==> config.mk <==
export PLATFORM = asap7
export DESIGN_NAME = rc_requester
export DESIGN_NICKNAME = d
export VERILOG_FILES = /design/src/rtl/rc_pkg.sv /design/src/rtl/rc_requester_timeout_cnt.sv /design/src/rtl/rc_requester.sv
export SDC_FILE = /design/constraint.sdc
export NUM_CORES = 1
export LEC_CHECK = 0
export BUFFER_PORTS_ARGS = -buffer_cell BUFx2_ASAP7_75t_R
export CAP_MARGIN = 20
export CORE_ASPECT_RATIO = 1.5
export CORE_MARGIN = 1
export CORE_UTILIZATION = 30
export CORNER = TC
export DETAILED_ROUTE_END_ITERATION = 6
export PLACE_DENSITY = 0.52
export SYNTH_ARGS = -nofsm -noshare
export SYNTH_HDL_FRONTEND = slang
export SYNTH_HIERARCHICAL = 1
export SYNTH_MINIMUM_KEEP_SIZE = 0
export SYNTH_SLANG_ARGS = --single-unit
export TNS_END_PERCENT = 100
==> constraint.sdc <==
# times in ps, capacitances in fF
create_clock -name clk -period 620 [get_ports clk]
set_clock_uncertainty 15 [all_clocks]
set_input_delay 124 -clock clk [delete_from_list [all_inputs] [get_ports clk]]
set_output_delay 124 -clock clk [all_outputs]
set_load 1 [all_outputs]
==> src/rtl/rc_pkg.sv <==
// rc_pkg: shared definitions for the reconfiguration requester.
//   - FSM state encodings (RC_IDLE / RC_REQ / RC_LOAD)
//   - polarity constants for the active-low rc_reqn / rc_ackn handshake
package rc_pkg;

    typedef logic [1:0] rc_state_t;

    localparam rc_state_t RC_IDLE = 2'd0;
    localparam rc_state_t RC_REQ  = 2'd1;
    localparam rc_state_t RC_LOAD = 2'd2;

    // rc_reqn / rc_ackn are both active-low on the wire.
    localparam logic RC_REQ_ON  = 1'b0;
    localparam logic RC_REQ_OFF = 1'b1;
    localparam logic RC_ACK_ON  = 1'b0;

endpackage

==> src/rtl/rc_requester_timeout_cnt.sv <==
// rc_timeout_cnt: clear/enable cycle counter with a terminal-count flag.
// Ports:
//   clk_i  - clock (rising edge)
//   rst_i  - asynchronous active-high reset
//   clr_i  - synchronous clear to zero (wins over en_i)
//   en_i   - count enable
//   tc_o   - high while the count equals TIMEOUT-1
module rc_timeout_cnt
    import rc_pkg::*;
#(
    parameter int TIMEOUT = 1024
) (
    input  logic clk_i,
    input  logic rst_i,
    input  logic clr_i,
    input  logic en_i,
    output logic tc_o
);

    localparam int CW = $clog2(TIMEOUT);
    localparam logic [CW-1:0] TC_VAL = CW'(TIMEOUT - 1);

    logic [CW-1:0] cnt_q, cnt_d;

    assign tc_o = (cnt_q == TC_VAL);

    // Holds at the terminal count so it can never wrap back to zero.
    always_comb begin
        cnt_d = cnt_q;
        if (clr_i) begin
            cnt_d = '0;
        end else if (en_i && !tc_o) begin
            cnt_d = cnt_q + 1'b1;
        end
    end

    always_ff @(posedge clk_i or posedge rst_i) begin
        if (rst_i) begin
            cnt_q <= '0;
        end else begin
            cnt_q <= cnt_d;
        end
    end

endmodule

==> src/rtl/rc_requester.sv <==
// rc_requester: accepts reconfiguration triggers, requests the sync stage with
// an active-low rc_reqn, waits for the one-cycle rc_ackn pulse and then streams
// LEN bitstream words (index 0..LEN-1) to the loader.
// Ports:
//   clk, rst            - clock, asynchronous active-high reset
//   trig, trig_id       - single-cycle trigger with its region/bitstream ID
//   rc_reqn, rc_ackn    - active-low request (registered) / acknowledge pulse
//   ld_valid, ld_ready  - loader word handshake
//   ld_id, ld_addr      - ID of the bitstream being loaded, word index
//   ld_last             - high with the word at index LEN-1
//   busy                - state is not IDLE
//   err_timeout         - sticky: a request got no ack within TIMEOUT cycles
//   err_overflow        - sticky: a trigger overwrote a full pending slot
//
// Loader handshake: a word moves on every rising edge where ld_valid and
// ld_ready are both high. Once ld_valid is raised it stays high, and ld_id /
// ld_addr / ld_last stay unchanged, until that word has moved; ld_valid never
// depends on ld_ready.
module rc_requester
    import rc_pkg::*;
#(
    parameter int ID_W    = 4,
    parameter int LEN     = 16,
    parameter int ADDR_W  = 8,
    parameter int TIMEOUT = 1024
) (
    input  logic              clk,
    input  logic              rst,
    input  logic              trig,
    input  logic [ID_W-1:0]   trig_id,
    output logic              rc_reqn,
    input  logic              rc_ackn,
    output logic              ld_valid,
    input  logic              ld_ready,
    output logic [ID_W-1:0]   ld_id,
    output logic [ADDR_W-1:0] ld_addr,
    output logic              ld_last,
    output logic              busy,
    output logic              err_timeout,
    output logic              err_overflow
);

    localparam logic [ADDR_W-1:0] LAST_ADDR = ADDR_W'(LEN - 1);

    rc_state_t         state_q, state_d;
    logic              rc_reqn_q, rc_reqn_d;
    logic              ld_valid_q, ld_valid_d;
    logic [ADDR_W-1:0] ld_addr_q, ld_addr_d;
    logic [ID_W-1:0]   ld_id_q, ld_id_d;
    logic [ID_W-1:0]   req_id_q, req_id_d;   // ID of the request in flight
    logic              pend_full_q, pend_full_d;
    logic [ID_W-1:0]   pend_id_q, pend_id_d;
    logic              err_to_q, err_to_d;
    logic              err_ov_q, err_ov_d;

    logic ack;
    logic tc;
    logic xfer;
    logic last_word;

    assign ack       = (rc_ackn == RC_ACK_ON);
    assign xfer      = ld_valid_q & ld_ready;
    assign last_word = (ld_addr_q == LAST_ADDR);

    rc_timeout_cnt #(
        .TIMEOUT (TIMEOUT)
    ) u_timeout_cnt (
        .clk_i (clk),
        .rst_i (rst),
        .clr_i (state_q != RC_REQ),
        .en_i  (state_q == RC_REQ),
        .tc_o  (tc)
    );

    // State and datapath registers.
    always_ff @(posedge clk or posedge rst) begin
        if (rst) begin
            state_q     <= RC_IDLE;
            rc_reqn_q   <= RC_REQ_OFF;
            ld_valid_q  <= 1'b0;
            ld_addr_q   <= '0;
            ld_id_q     <= '0;
            req_id_q    <= '0;
            pend_full_q <= 1'b0;
            pend_id_q   <= '0;
            err_to_q    <= 1'b0;
            err_ov_q    <= 1'b0;
        end else begin
            state_q     <= state_d;
            rc_reqn_q   <= rc_reqn_d;
            ld_valid_q  <= ld_valid_d;
            ld_addr_q   <= ld_addr_d;
            ld_id_q     <= ld_id_d;
            req_id_q    <= req_id_d;
            pend_full_q <= pend_full_d;
            pend_id_q   <= pend_id_d;
            err_to_q    <= err_to_d;
            err_ov_q    <= err_ov_d;
        end
    end

    // Next-state logic. An ack in the terminal-count cycle still wins.
    always_comb begin
        state_d = state_q;
        case (state_q)
            RC_IDLE: if (trig || pend_full_q) state_d = RC_REQ;
            RC_REQ: begin
                if (ack) begin
                    state_d = RC_LOAD;
                end else if (tc) begin
                    state_d = RC_IDLE;
                end
            end
            RC_LOAD: if (xfer && last_word) state_d = RC_IDLE;
            default: state_d = RC_IDLE;
        endcase
    end

    // Registered-output and datapath next values.
    always_comb begin
        // rc_reqn is derived from the next state so it is low exactly in REQ
        // cycles and already high in the cycle after the ack.
        rc_reqn_d   = (state_d == RC_REQ) ? RC_REQ_ON : RC_REQ_OFF;
        ld_valid_d  = (state_d == RC_LOAD);
        ld_addr_d   = ld_addr_q;
        ld_id_d     = ld_id_q;
        req_id_d    = req_id_q;
        pend_full_d = pend_full_q;
        pend_id_d   = pend_id_q;
        err_to_d    = err_to_q;
        err_ov_d    = err_ov_q;

        // Trigger capture: the pending slot is served before a new trigger,
        // and a trigger arriving in that same cycle refills the slot.
        if (state_q == RC_IDLE) begin
            if (pend_full_q) begin
                req_id_d    = pend_id_q;
                pend_full_d = trig;
                if (trig) pend_id_d = trig_id;
            end else if (trig) begin
                req_id_d = trig_id;
            end
        end else if (trig) begin
            pend_id_d   = trig_id;
            pend_full_d = 1'b1;
            if (pend_full_q) err_ov_d = 1'b1;
        end

        if (state_q == RC_REQ) begin
            if (ack) begin
                ld_id_d   = req_id_q;
                ld_addr_d = '0;
            end else if (tc) begin
                err_to_d = 1'b1;
            end
        end

        // Index returns to 0 after the last word so it never leaves 0..LEN-1.
        if (state_q == RC_LOAD && xfer) begin
            ld_addr_d = last_word ? '0 : ld_addr_q + 1'b1;
        end
    end

    // Outputs.
    always_comb begin
        rc_reqn      = rc_reqn_q;
        ld_valid     = ld_valid_q;
        ld_addr      = ld_addr_q;
        ld_id        = ld_id_q;
        ld_last      = ld_valid_q & last_word;
        busy         = (state_q != RC_IDLE);
        err_timeout  = err_to_q;
        err_overflow = err_ov_q;
    end

endmodule

==> Word-level counts from Yosys, hierarchy flattened <==
Index checks and enable logic that the tools add are counted.
{ "classes": {"addsub": 2, "eq_ne": 9, "mux": 20, "bitwise_logic": 4, "reduce_logical": 16} }
{ "ops": {"columns": ["cell", "count"], "rows": [
  ["8-bit two-way mux", 4],
  ["10-bit two-way mux", 2],
  ["4-bit two-way mux", 5],
  ["10-bit by 1-bit adder with 10-bit output (second input constant)", 1],
  ["10-bit equality test (second input constant)", 1],
  ["2-bit nonzero test", 5],
  ["8-bit by 1-bit adder with 8-bit output (second input constant)", 1],
  ["8-bit by 4-bit equality test with 1-bit output (second input constant)", 1],
  ["2-bit two-way mux", 4],
  ["2-bit case mux with 3 select lines", 1],
  ["2-bit AND reduction", 3],
  ["3-bit AND reduction", 2],
  ["2-bit by 1-bit equality test with 1-bit output (second input constant)", 2],
  ["2-bit equality test (second input constant)", 2],
  ["1-bit two-way mux", 4],
  ["2-bit by 1-bit != test with 1-bit output (second input constant)", 2],
  ["1-bit logical AND", 3],
  ["1-bit bitwise AND", 2],
  ["2-bit logical NOT", 1],
  ["2-bit != test (second input constant)", 1],
  ["1-bit inverter", 2],
  ["1-bit logical NOT", 1],
  ["1-bit logical OR", 1]
]} }
{ "totals": {"register_bits": 37, "input_bits": 9, "out_inout_bits": 18, "wordCells": 62} }

==> Longest topological paths before layout <==
Gate-level depths: netlist of the first run.
{ "logic_depth": {"word_depth": 6, "depth_mapped": 7, "ltp_nobuf": 6} }

==> By module <==
Netlist of the first run, hierarchy kept.
{ "modules_own_cells": {"columns": ["mod", "n_inst", "cells_per_inst", "area_each_um2", "seq_area_each_um2"], "rows": [
  ["rc_requester", 1, 137, 19.173, 9.856],
  ["rc_timeout_cnt", 1, 52, 7.902, 3.791]
]} }

==> Worst setup path after synthesis of the first run <==
Ideal clock, no wire load.
{ "synth_path": {"path_kind": "reg2out", "start": "reg ld_addr_q[3] (netlist: ld_addr[3])", "end": "out ld_last", "t_arrival_ps": 170.9, "required_ps": 481.0, "setup_slack_ps": 310.1, "stages_incl_launch_ff": 4, "path_buffers": 0, "path_cell_list": "DFFASRHQNx1 -> OR4x1 -> INVx1 -> AND4x1"} }
{ "synth_via": {"elab_chain_cells": 2} }
{ "synth_lines": {"columns": ["item", "line_no", "source"], "rows": [
  ["start, declared", "rc_requester.sv:48", "logic [ADDR_W-1:0] ld_addr_q, ld_addr_d;"],
  ["start signal, assigned", "rc_requester.sv:92", "ld_addr_q <= ld_addr_d;"],
  ["8-bit by 4-bit equality test with 1-bit output", "rc_requester.sv:63", "assign last_word = (ld_addr_q == LAST_ADDR);"],
  ["1-bit bitwise AND", "rc_requester.sv:170", "ld_last = ld_valid_q & last_word;"],
  ["end, declared", "rc_requester.sv:37", "output logic ld_last,"]
]} }
No other way between the ends.

==> Worst setup path after layout of the first run <==
{ "layout_path": {"start": "reg ld_addr_q[1] (netlist: ld_addr[1])", "end": "out ld_last"} }
The elaborated chain is that of the path after synthesis.

==> metrics, run 1 <==
clk slew on worst S/H paths=20 ps; CP Data Arrival Time=258 ps; Core Region=87.6 µm²; io pins=27; HPWL after detailed placement=363 µm; Inserted Diodes=0; cell taking the most area after synthesis=DFFASRHQNx1; Yosys top cell area share=50.4%; Internal=0.149 mW; top_reg_cell synth=DFFASRHQNx1; Slew headroom=71.6%; CTS H-tree depth=2; M3 routed WL=243 µm; cell row count=42; Critical Path Fanout Max=6; worst path cell trace=OR4x1 -> INVx1 -> AND4x1 -> BUFx2; number of synthesized register bits=36; P&R area growth vs syn=23.1%; Sw Ratio=37.9%; Routed Antenna Nets=0; Syn Area/Cell=0.143 µm²; warnings from Yosys=33; Residual DRC=0; synthesized area=27.1 µm²; Final period util=64.1%; DR iter-0 viols=27; die area=133 µm²; Worst Setup Start Kind=flop; Hold Path Class=flop to flop; Initial Utilization=30.9%; critical path endpoint category=output pin; Die Height=13.6 µm; Power Total=0.240 mW; Logic pwr share=41.1%; slowest CP cell=DFFASRHQNx1; type of the worst setup path=flop to output pin; Hold Vio Cnt, Final=0; Yosys cell types=34; fraction of layout cells with a size suffix above 1=29.5%; ys async rst share=100%; status=finished clean; register area=13.6 µm²; Clock Latency Late Sink=55 ps; P_sw=0.0911 mW; clk sinks=36; Max rail drop VDD=1.28 mV; Hold-fix buffers, CTS=0; via/cell ratio=5.49; final max-slew violation count=0; Finished Core Util=38.1%; width of the die=9.76 µm; GPL Wtd Cong=0.529; Total Routing Usage GR=4.83%; routed via count=1840; PortBufs=26; largest stage delay on the critical path=70 ps; leak pwr=21.6 nW; setup total negative slack=0 ps; adder-cell area share of the yosys netlist=0.485%; most frequent cells in the layout=36 x DFFASRHQNx1, 36 x TIEHIx1, 33 x INVx1; sequential fraction of design power=40.6%; nets@finish=260; WP data required=481 ps; fillers=480; simple-gate area share of the yosys netlist=22.4%; Wirelength per Cell=1.41 µm; RSZ-0062 raised after global routing=false; Fmax=2520 MHz; largest family of logic cells by synthesized area=simple AND/OR/NAND/NOR gates; largest net degree at the start of global routing=27; # resized after CTS=0; placed insts=328; Power Dens Cells=7210 nW/µm²; Num CTS Buffers=5; CTS Buffer Depth=2; Slew @ Worst Pin=90.9 ps; CTS tree=built; routed wire length=474 µm; Tmin final=397 ps; Clock Tree Root=BUFx4; area of the multi-input gates=11.4 µm²; worst reg2reg setup slack=305 ps; WHS=41.2 ps; vias in the first global route=1803; M2 WL=181 µm; Cell Count, Final, Fillers Out=335; max_cap viols=0; complex-gate fraction of the synthesized area=18.6%; first-pass GRT wire length=819 µm; Synth Instances=189; clock group share of total power=18.3%; setup bufs post-CTS=0; synth top area cells=DFFASRHQNx1 50%, OA21x2 7.5%, NAND2x1 6.5%, INVx1 5.3%, OAI21x1 3.4%; GR Overflow Total=0; sequential share of the synthesized area=50.4%; setup violators final=0; routed wl M4=30 µm; xor/xnor share of the synthesized area=0.592%; router iterations before antenna repair=4
[logic make-up after synthesis]
kind of cell,count (synthesis)
flip-flops,36
AO/OA/AOI/OAI,47
buffers and inverters,40
other,2
adder cells (fa/ha/maj),1
XOR/XNOR,1
AND/OR/NAND/NOR,62
[worst paths after layout]
path | from | to | cells past startpoint
max | ld_addr[1]$_DFFE_PP0P_ | ld_last | 4
min | err_timeout$_DFFE_PP0P_ | err_timeout$_DFFE_PP0P_ | 1
max reg2reg | state_q[0]$_DFF_PP0_ | u_timeout_cnt/cnt_q[9]$_DFFE_PP0P_ | 6
min reg2reg | err_timeout$_DFFE_PP0P_ | err_timeout$_DFFE_PP0P_ | 1
max in group asynchronous | rst | rc_reqn$_DFF_PP1_ | 3
min in group asynchronous | rst | u_timeout_cnt/cnt_q[3]$_DFFE_PP0P_ | 2
[cells in the mapped netlist, drive strengths merged (4+ instances only)]
cell       count
AO21           9
BUF            6
OAI21          8
OA21          20
OA211          4
NAND2         20
NOR2           6
OR4            5
OR5            5
AND3           9
DFFASRHQN     36
AND4           4
OR3            6
INV           34
[metrics by stage]
step / cell area [µm²] / setup WS (ps)
2_1_floorplan: 28.6 / 310
3_3_place_gp: 32.5 / 285
3_5_place_dp: 32.5 / 284
4_1_cts: 33.3 / 221
5_1_grt: 33.3 / 212
6_report: 33.3 / 223
[routing by layer]
layer  vias up  track usage [%]  share of wire [%]
M7           -                0                  0
M6           0                0                  0
M5           2             2.28                4.2
M4          19             1.71                6.3
M3          70             10.0                 51
M2        1028             9.54                 38
M1         721                -                  -
[layout make-up]
class / count / share of cell area, %
Tie cell: 36 / 4.72
Clock buffer: 7 / 2.36
Tap cell: 84 / 7.35
Inverter: 34 / 4.51
Multi-Input combinational cell: 111 / 34.2
Sequential cell: 36 / 40.9
Timing Repair Buffer: 27 / 5.95
[state kept, by name, indices dropped and copies added (netlist names)]
register / count
ld_id: 4
req_id_q: 4
ld_addr: 8
pend_full_q: 1
pend_id_q: 4
err_overflow: 1
state_q: 1
rc_reqn: 1
u_timeout_cnt/cnt_q: 10
ld_valid: 1
err_timeout: 1
[worst max-delay path: cells and delay by family (launching register included)]
| kind | cells | cell delay (ps) |
|---|---|---|
| and+or+nand+nor | 2 | 91 |
| DFF | 1 | 70 |
| buffers and inverters | 2 | 42 |
[power by group through the flow]
stage | clock network (mW) | registers [mW] | logic [mW]
floorplan | 0 | 0.0942 | 0.0892
global placement | 0 | 0.0992 | 0.0993
detailed placement | 0 | 0.0995 | 0.0992
CTS | 0.0457 | 0.0978 | 0.0997
global route | 0.0478 | 0.0992 | 0.105
finish | 0.0440 | 0.0977 | 0.0987
(Power assumes the default switching activity.)
==> inputs of run 2 (changes only) <==
Settings changed: ABC_AREA set to 1, PLACE_DENSITY 0.52 to 0.51.
Clock period 620 ps to 405 ps, I/O delays scaled along.
==> run 2 against run 1 <==
  * Via count rose by 4.8%
  * Critical endpoint unchanged
  * Die area rose by 14%
  * Non-clock buffer count did not move
  * Clock power rose by 66%
==> metrics, run 2 <==
status=finished clean; Yosys cell types=28 (-18%); DR iter-0 viols=19 (-30%); Clock Tree Root=BUFx4; cell row count=46 (+9.5%); io pins=27 (unchanged); nets@finish=299 (+15%); Max rail drop VDD=1.97 mV (+53%); Yosys top cell area share=43.2% (-7.2 points); clk slew on worst S/H paths=22 ps (+2 ps); Final WS setup=59.5 ps (-163 ps); critical path endpoint category=output pin; most frequent cells in the layout=38 x INVx1, 36 x DFFASRHQNx1, 36 x TIEHIx1; placed insts=375 (+14%); leak pwr=24.0 nW (+11%); die area=151 µm² (+14%); Hold Path Class=input pin to async pin; routed wire length=532 µm (+12%); Power Dens Cells=10800 nW/µm² (+50%); cell taking the most area after synthesis=DFFASRHQNx1; Slew headroom=69.8% (-1.8 points); HPWL after detailed placement=416 µm (+14%); area of the multi-input gates=15.5 µm² (+36%); vias in the first global route=1897 (+5.2%); Tmin final=345 ps; synthesized area=31.6 µm² (+17%); Hold-fix buffers, CTS=0 (unchanged); Synth top cells by count=38 x INVx1, 36 x DFFASRHQNx1, 31 x NOR2x1; WHS=28.6 ps (-12.7 ps); Wirelength per Cell=1.39 µm (-1.6%); Initial Utilization=30.6% (-0.36 points); # resized after CTS=0 (unchanged); Worst Setup Start Kind=flop; router iterations before antenna repair=2 (-2); final max-slew violation count=0 (unchanged); Synth Instances=226 (+20%); CP Data Arrival Time=249 ps (-9 ps); Syn Area/Cell=0.140 µm² (-2.5%); Top reg by flops=u_timeout_cnt/cnt_q; number of synthesized register bits=36 (unchanged); first-pass GRT wire length=888 µm (+8.4%); Post-DP Area=37.3 µm² (+15%); Total Routing Usage GR=4.65% (-0.18 points); via/cell ratio=5.05 (-8.1%); Num CTS Buffers=5 (unchanged); ys async rst share=100% (unchanged); routed via count=1928 (+4.8%); Final period util=85.3%; Cell Count, Final, Fillers Out=382 (+14%); RSZ-0062 raised after global routing=false; Slew @ Worst Pin=96.6 ps (+5.71 ps); fillers=544 (+13%); Finished Core Util=37.0% (-1.1 points); Clock Latency Late Sink=55 ps (about the same); setup total negative slack=0 ps (unchanged); CTS tree=built; Critical Path Fanout Max=7 (+1); GR Overflow Total=0 (unchanged); Hold Vio Cnt, Final=0 (unchanged); CTS H-tree depth=2 (unchanged); Fmax=2890 MHz; WP data required=309 ps (-172 ps); Residual DRC=0 (unchanged); CTS Buffer Depth=2 (unchanged); fraction of layout cells with a size suffix above 1=25.5% (-4.0 points); synth top area cells=DFFASRHQNx1 43%, NOR2x1 8.6%, NAND2x1 6.7%, OAI21x1 6.7%, INVx1 5.3%; max_cap viols=0 (unchanged); design area=38.2 µm² (+15%); setup violators final=0 (unchanged); Core Region=103 µm² (+18%); register area=13.6 µm² (unchanged); setup bufs post-CTS=0 (unchanged); PortBufs=26 (unchanged); Power Total=0.412 mW (+72%); type of the worst setup path=flop to output pin; clk sinks=36 (unchanged); Inserted Diodes=0 (unchanged); warnings from Yosys=33 (unchanged); sequential share of the synthesized area=43.2% (-7.2 points); Routed Antenna Nets=0 (unchanged); Die Height=14.6 µm (+6.8%); most common cell in the netlist=INVx1; max FFs per register=10 (unchanged); width of the die=10.4 µm (+6.3%); largest net degree at the start of global routing=17 (-37%); P&R area growth vs syn=21.0%; post-place setup slack=76.9 ps (-207 ps); most common cell after layout, fill and taps aside=INVx1; GPL Wtd Cong=0.534 (+0.85%); top_reg_cell synth=DFFASRHQNx1
-- run 2: critical path, stage by stage, from the launching register on --
cell         delay, ps
DFFASRHQNx1         76
NOR2x2              33
AND2x2              32
AND4x1              32
BUFx2               21
-- run 2: power breakdown --
part / leakage, nW / switching, mW / internal (mW)
Combinational: 17.1 / 0.111 / 0.0740
Sequential: 5.84 / 0.0305 / 0.124
Clock: 1.07 / 0.0341 / 0.0388
Total: 24.0 / 0.175 / 0.237
-- run 2: final timing paths --
kind	from	cells after the start	slack (ps)	end
min	rst	2	29	u_timeout_cnt/cnt_q[3]$_DFFE_PP0P_
max reg2reg	ld_valid$_DFF_PP0_	6	78	u_timeout_cnt/cnt_q[4]$_DFFE_PP0P_
min in group clk	trig_id[2]	2	33	pend_id_q[2]$_DFFE_PP0P_
max in group asynchronous	rst	3	265	ld_addr[6]$_DFFE_PP0P_
max	ld_addr[1]$_DFFE_PP0P_	4	60	ld_last
min reg2reg	u_timeout_cnt/cnt_q[9]$_DFFE_PP0P_	1	49	u_timeout_cnt/cnt_q[9]$_DFFE_PP0P_
-- run 2: kinds of logic (layout without fill, tap and decap cells) --
| kind of cell | after synthesis | count (layout) | share of synthesized area (%) |
|---|---|---|---|
| flops | 36 | 36 | 43.2 |
| xor+xnor | 6 | 6 | 3.05 |
| simple gates | 83 | 83 | 27.6 |
| other cells | 2 | 36 | 0.277 |
| buf+inv | 46 | 76 | 7.39 |
| compound gates | 52 | 52 | 18.1 |
| fa+ha+maj | 1 | 1 | 0.416 |
-- run 2: layer usage --
metal | up-vias | track usage (%) | wire (µm)
M7 | - | 0 | 0
M6 | 0 | 0 | 0
M5 | 0 | 1.95 | 21
M4 | 21 | 1.78 | 28
M3 | 55 | 9.85 | 283
M2 | 1063 | 8.99 | 199
M1 | 789 | - | -
-- run 2: layout make-up --
cell class	instances	share of cell area (%)
clock buffers	7	2.25
inverters	42	5.11
multi-input cells	142	40.6
flip-flops and latches	36	35.7
well taps	92	7.02
tie cells	36	4.12
repair buffers	27	5.19
==> inputs of run 3 (changes only) <==
Settings changed: ABC_AREA 1 to unset, PLACE_DENSITY 0.51 to 0.52.
Clock period 405 ps to 440 ps, I/O delays scaled along.
==> run 3 against run 2 <==
  * Global-route usage grew 0.21 points
  * Cell area shrank 12%
  * Sequential share of layout area grew 5.0 points
  * Critical endpoint unchanged
  * Clock power shrank 4.3%
  * Non-clock buffer count is the same
  * Combinational power shrank 25%
  * Largest cell class is now registers
  * Core utilization grew 1.2 points
  * Hold slack gained 0.42 ps
==> metrics, run 3 (synthesis gave the netlist of run 1 again) <==
register area=13.6 µm² (unchanged); Tmin final=364 ps; GR Overflow Total=0 (unchanged); largest net degree at the start of global routing=20 (+3); setup total negative slack=0 ps (unchanged); Top reg by flops=u_timeout_cnt/cnt_q; width of the die=9.76 µm (-6.0%); post-place setup slack=135 ps (+57.8 ps); setup bufs post-CTS=0 (unchanged); Clock Tree Root=BUFx4; max_cap viols=0 (unchanged); final max-slew violation count=0 (unchanged); CTS tree=built; CTS Buffer Depth=2 (unchanged); Residual DRC=0 (unchanged); Hold Vio Cnt, Final=0 (unchanged); RSZ-0062 raised after global routing=false; critical path endpoint category=output pin; Critical Path Fanout Max=6 (-1); Worst Setup Start Kind=flop; Wirelength per Cell=1.43 µm (+2.6%); CP Data Arrival Time=261 ps (+11 ps); DR iter-0 viols=33 (+14); Clock Latency Late Sink=56 ps (about the same); setup violators final=0 (unchanged); clk slew on worst S/H paths=22 ps (about the same); Final period util=82.7%; Final WS setup=76.3 ps (+16.8 ps); leak pwr=21.8 nW (-9.3%); io pins=27 (unchanged); # resized after CTS=0 (unchanged); Slew headroom=71.6% (+1.7 points); worst-case reg-to-reg path depth=6 (unchanged); routed via count=1817 (-5.8%); Core Region=87.6 µm² (-15%); Fmax=2750 MHz; router iterations before antenna repair=3 (+1); GPL Wtd Cong=0.534 (about the same); area of the multi-input gates=11.4 µm² (-27%); reg2reg start=state_q[0]$_DFF_PP0_; Initial Utilization=30.9% (+0.36 points); type of the worst setup path=flop to output pin; status=finished clean; clk sinks=36 (unchanged); P&R area growth vs syn=23.6%; Total Routing Usage GR=4.86% (+0.21 points); WHS=29.0 ps (+0.422 ps); RR Endpoint=u_timeout_cnt/cnt_q[9]$_DFFE_PP0P_; HPWL after detailed placement=367 µm (-12%); Hold-fix buffers, CTS=0 (unchanged); CTS H-tree depth=2 (unchanged); routed wire length=480 µm (-9.8%); worst reg2reg setup slack=130 ps (+52 ps); Slew @ Worst Pin=91.0 ps (-5.58 ps); Finished Core Util=38.2% (+1.2 points); fraction of layout cells with a size suffix above 1=29.8% (+4.2 points); Power Dens Cells=10300 nW/µm² (-4.3%); Hold Path Class=input pin to async pin; via/cell ratio=5.41 (+7.1%); cell row count=42 (-8.7%); PortBufs=26 (unchanged); most frequent cells in the layout=36 x DFFASRHQNx1, 36 x TIEHIx1, 33 x INVx1; fillers=463 (-15%); Inserted Diodes=0 (unchanged); Power Total=0.346 mW (-16%); first-pass GRT wire length=812 µm (-8.6%); Routed Antenna Nets=0 (unchanged); nets@finish=260 (-13%); die area=133 µm² (-12%); WP data required=337 ps (+28 ps); Die Height=13.6 µm (-6.4%); Max rail drop VDD=2.38 mV (+21%); Num CTS Buffers=5 (unchanged); max FFs per register=10 (unchanged); vias in the first global route=1728 (-8.9%)
## run 3: cell count changes in the layout (fill, tap and decap cells not counted), moves of 7 or more
cell | previous run | this run
AND3x1 | 1 | 8
OA21x2 | 9 | 20
AOI21x1 | 13 | 1
OAI21x1 | 18 | 8
NOR2x1 | 31 | 4
## run 3: worst max-delay path: stages (launching register included)
cell         delay [ps]
DFFASRHQNx1          72
OR4x1                57
INVx1                23
AND4x1               32
BUFx2                19
## run 3: layout make-up
| type | count | share of cell area (%) |
|---|---|---|
| Inverter | 34 | 4.49 |
| Timing Repair Buffer | 27 | 5.92 |
| Tie cell | 36 | 4.70 |
| Tap cell | 84 | 7.32 |
| Clock buffer | 7 | 2.57 |
| Sequential cell | 36 | 40.8 |
| Clock inverter | 1 | 0.218 |
| Multi-Input combinational cell | 111 | 34.0 |
## run 3: layer usage
layer,track usage (%),part of all wire [%],wire length (µm)
M7,0,0,0
M6,0,0,0
M5,2.28,4.0,19
M4,1.80,6.3,30
M3,10.1,51,247
M2,9.56,38,183
## run 3: power breakdown
group / leakage [nW] / total, mW / internal (mW) / switching, mW
registers: 5.99 / 0.137 / 0.114 / 0.0230
logic: 14.6 / 0.139 / 0.0635 / 0.0751
clock network: 1.15 / 0.0698 / 0.0366 / 0.0332
total: 21.8 / 0.346 / 0.214 / 0.131
## run 3: how the worst max path moves through the flow
stage,end,slack (ps),cells after the start,start
after floorplan,u_timeout_cnt/cnt_q[9]$_DFFE_PP0P_,159,7,state_q[0]$_DFF_PP0_
after global placement,u_timeout_cnt/cnt_q[9]$_DFFE_PP0P_,136,6,state_q[0]$_DFF_PP0_
after detailed placement,u_timeout_cnt/cnt_q[9]$_DFFE_PP0P_,135,6,state_q[0]$_DFF_PP0_
after CTS,ld_last,74,4,ld_addr[0]$_DFFE_PP0P_
after global routing,ld_last,66,4,ld_addr[0]$_DFFE_PP0P_
final,ld_last,76,4,ld_addr[0]$_DFFE_PP0P_
## run 3: stage by stage
step                      cell area (µm²)  instances
after global placement               32.5        328
final                                33.5        336
after detailed placement             32.5        328
after CTS                            33.5        336
after global routing                 33.5        336
after floorplan                      28.6        223
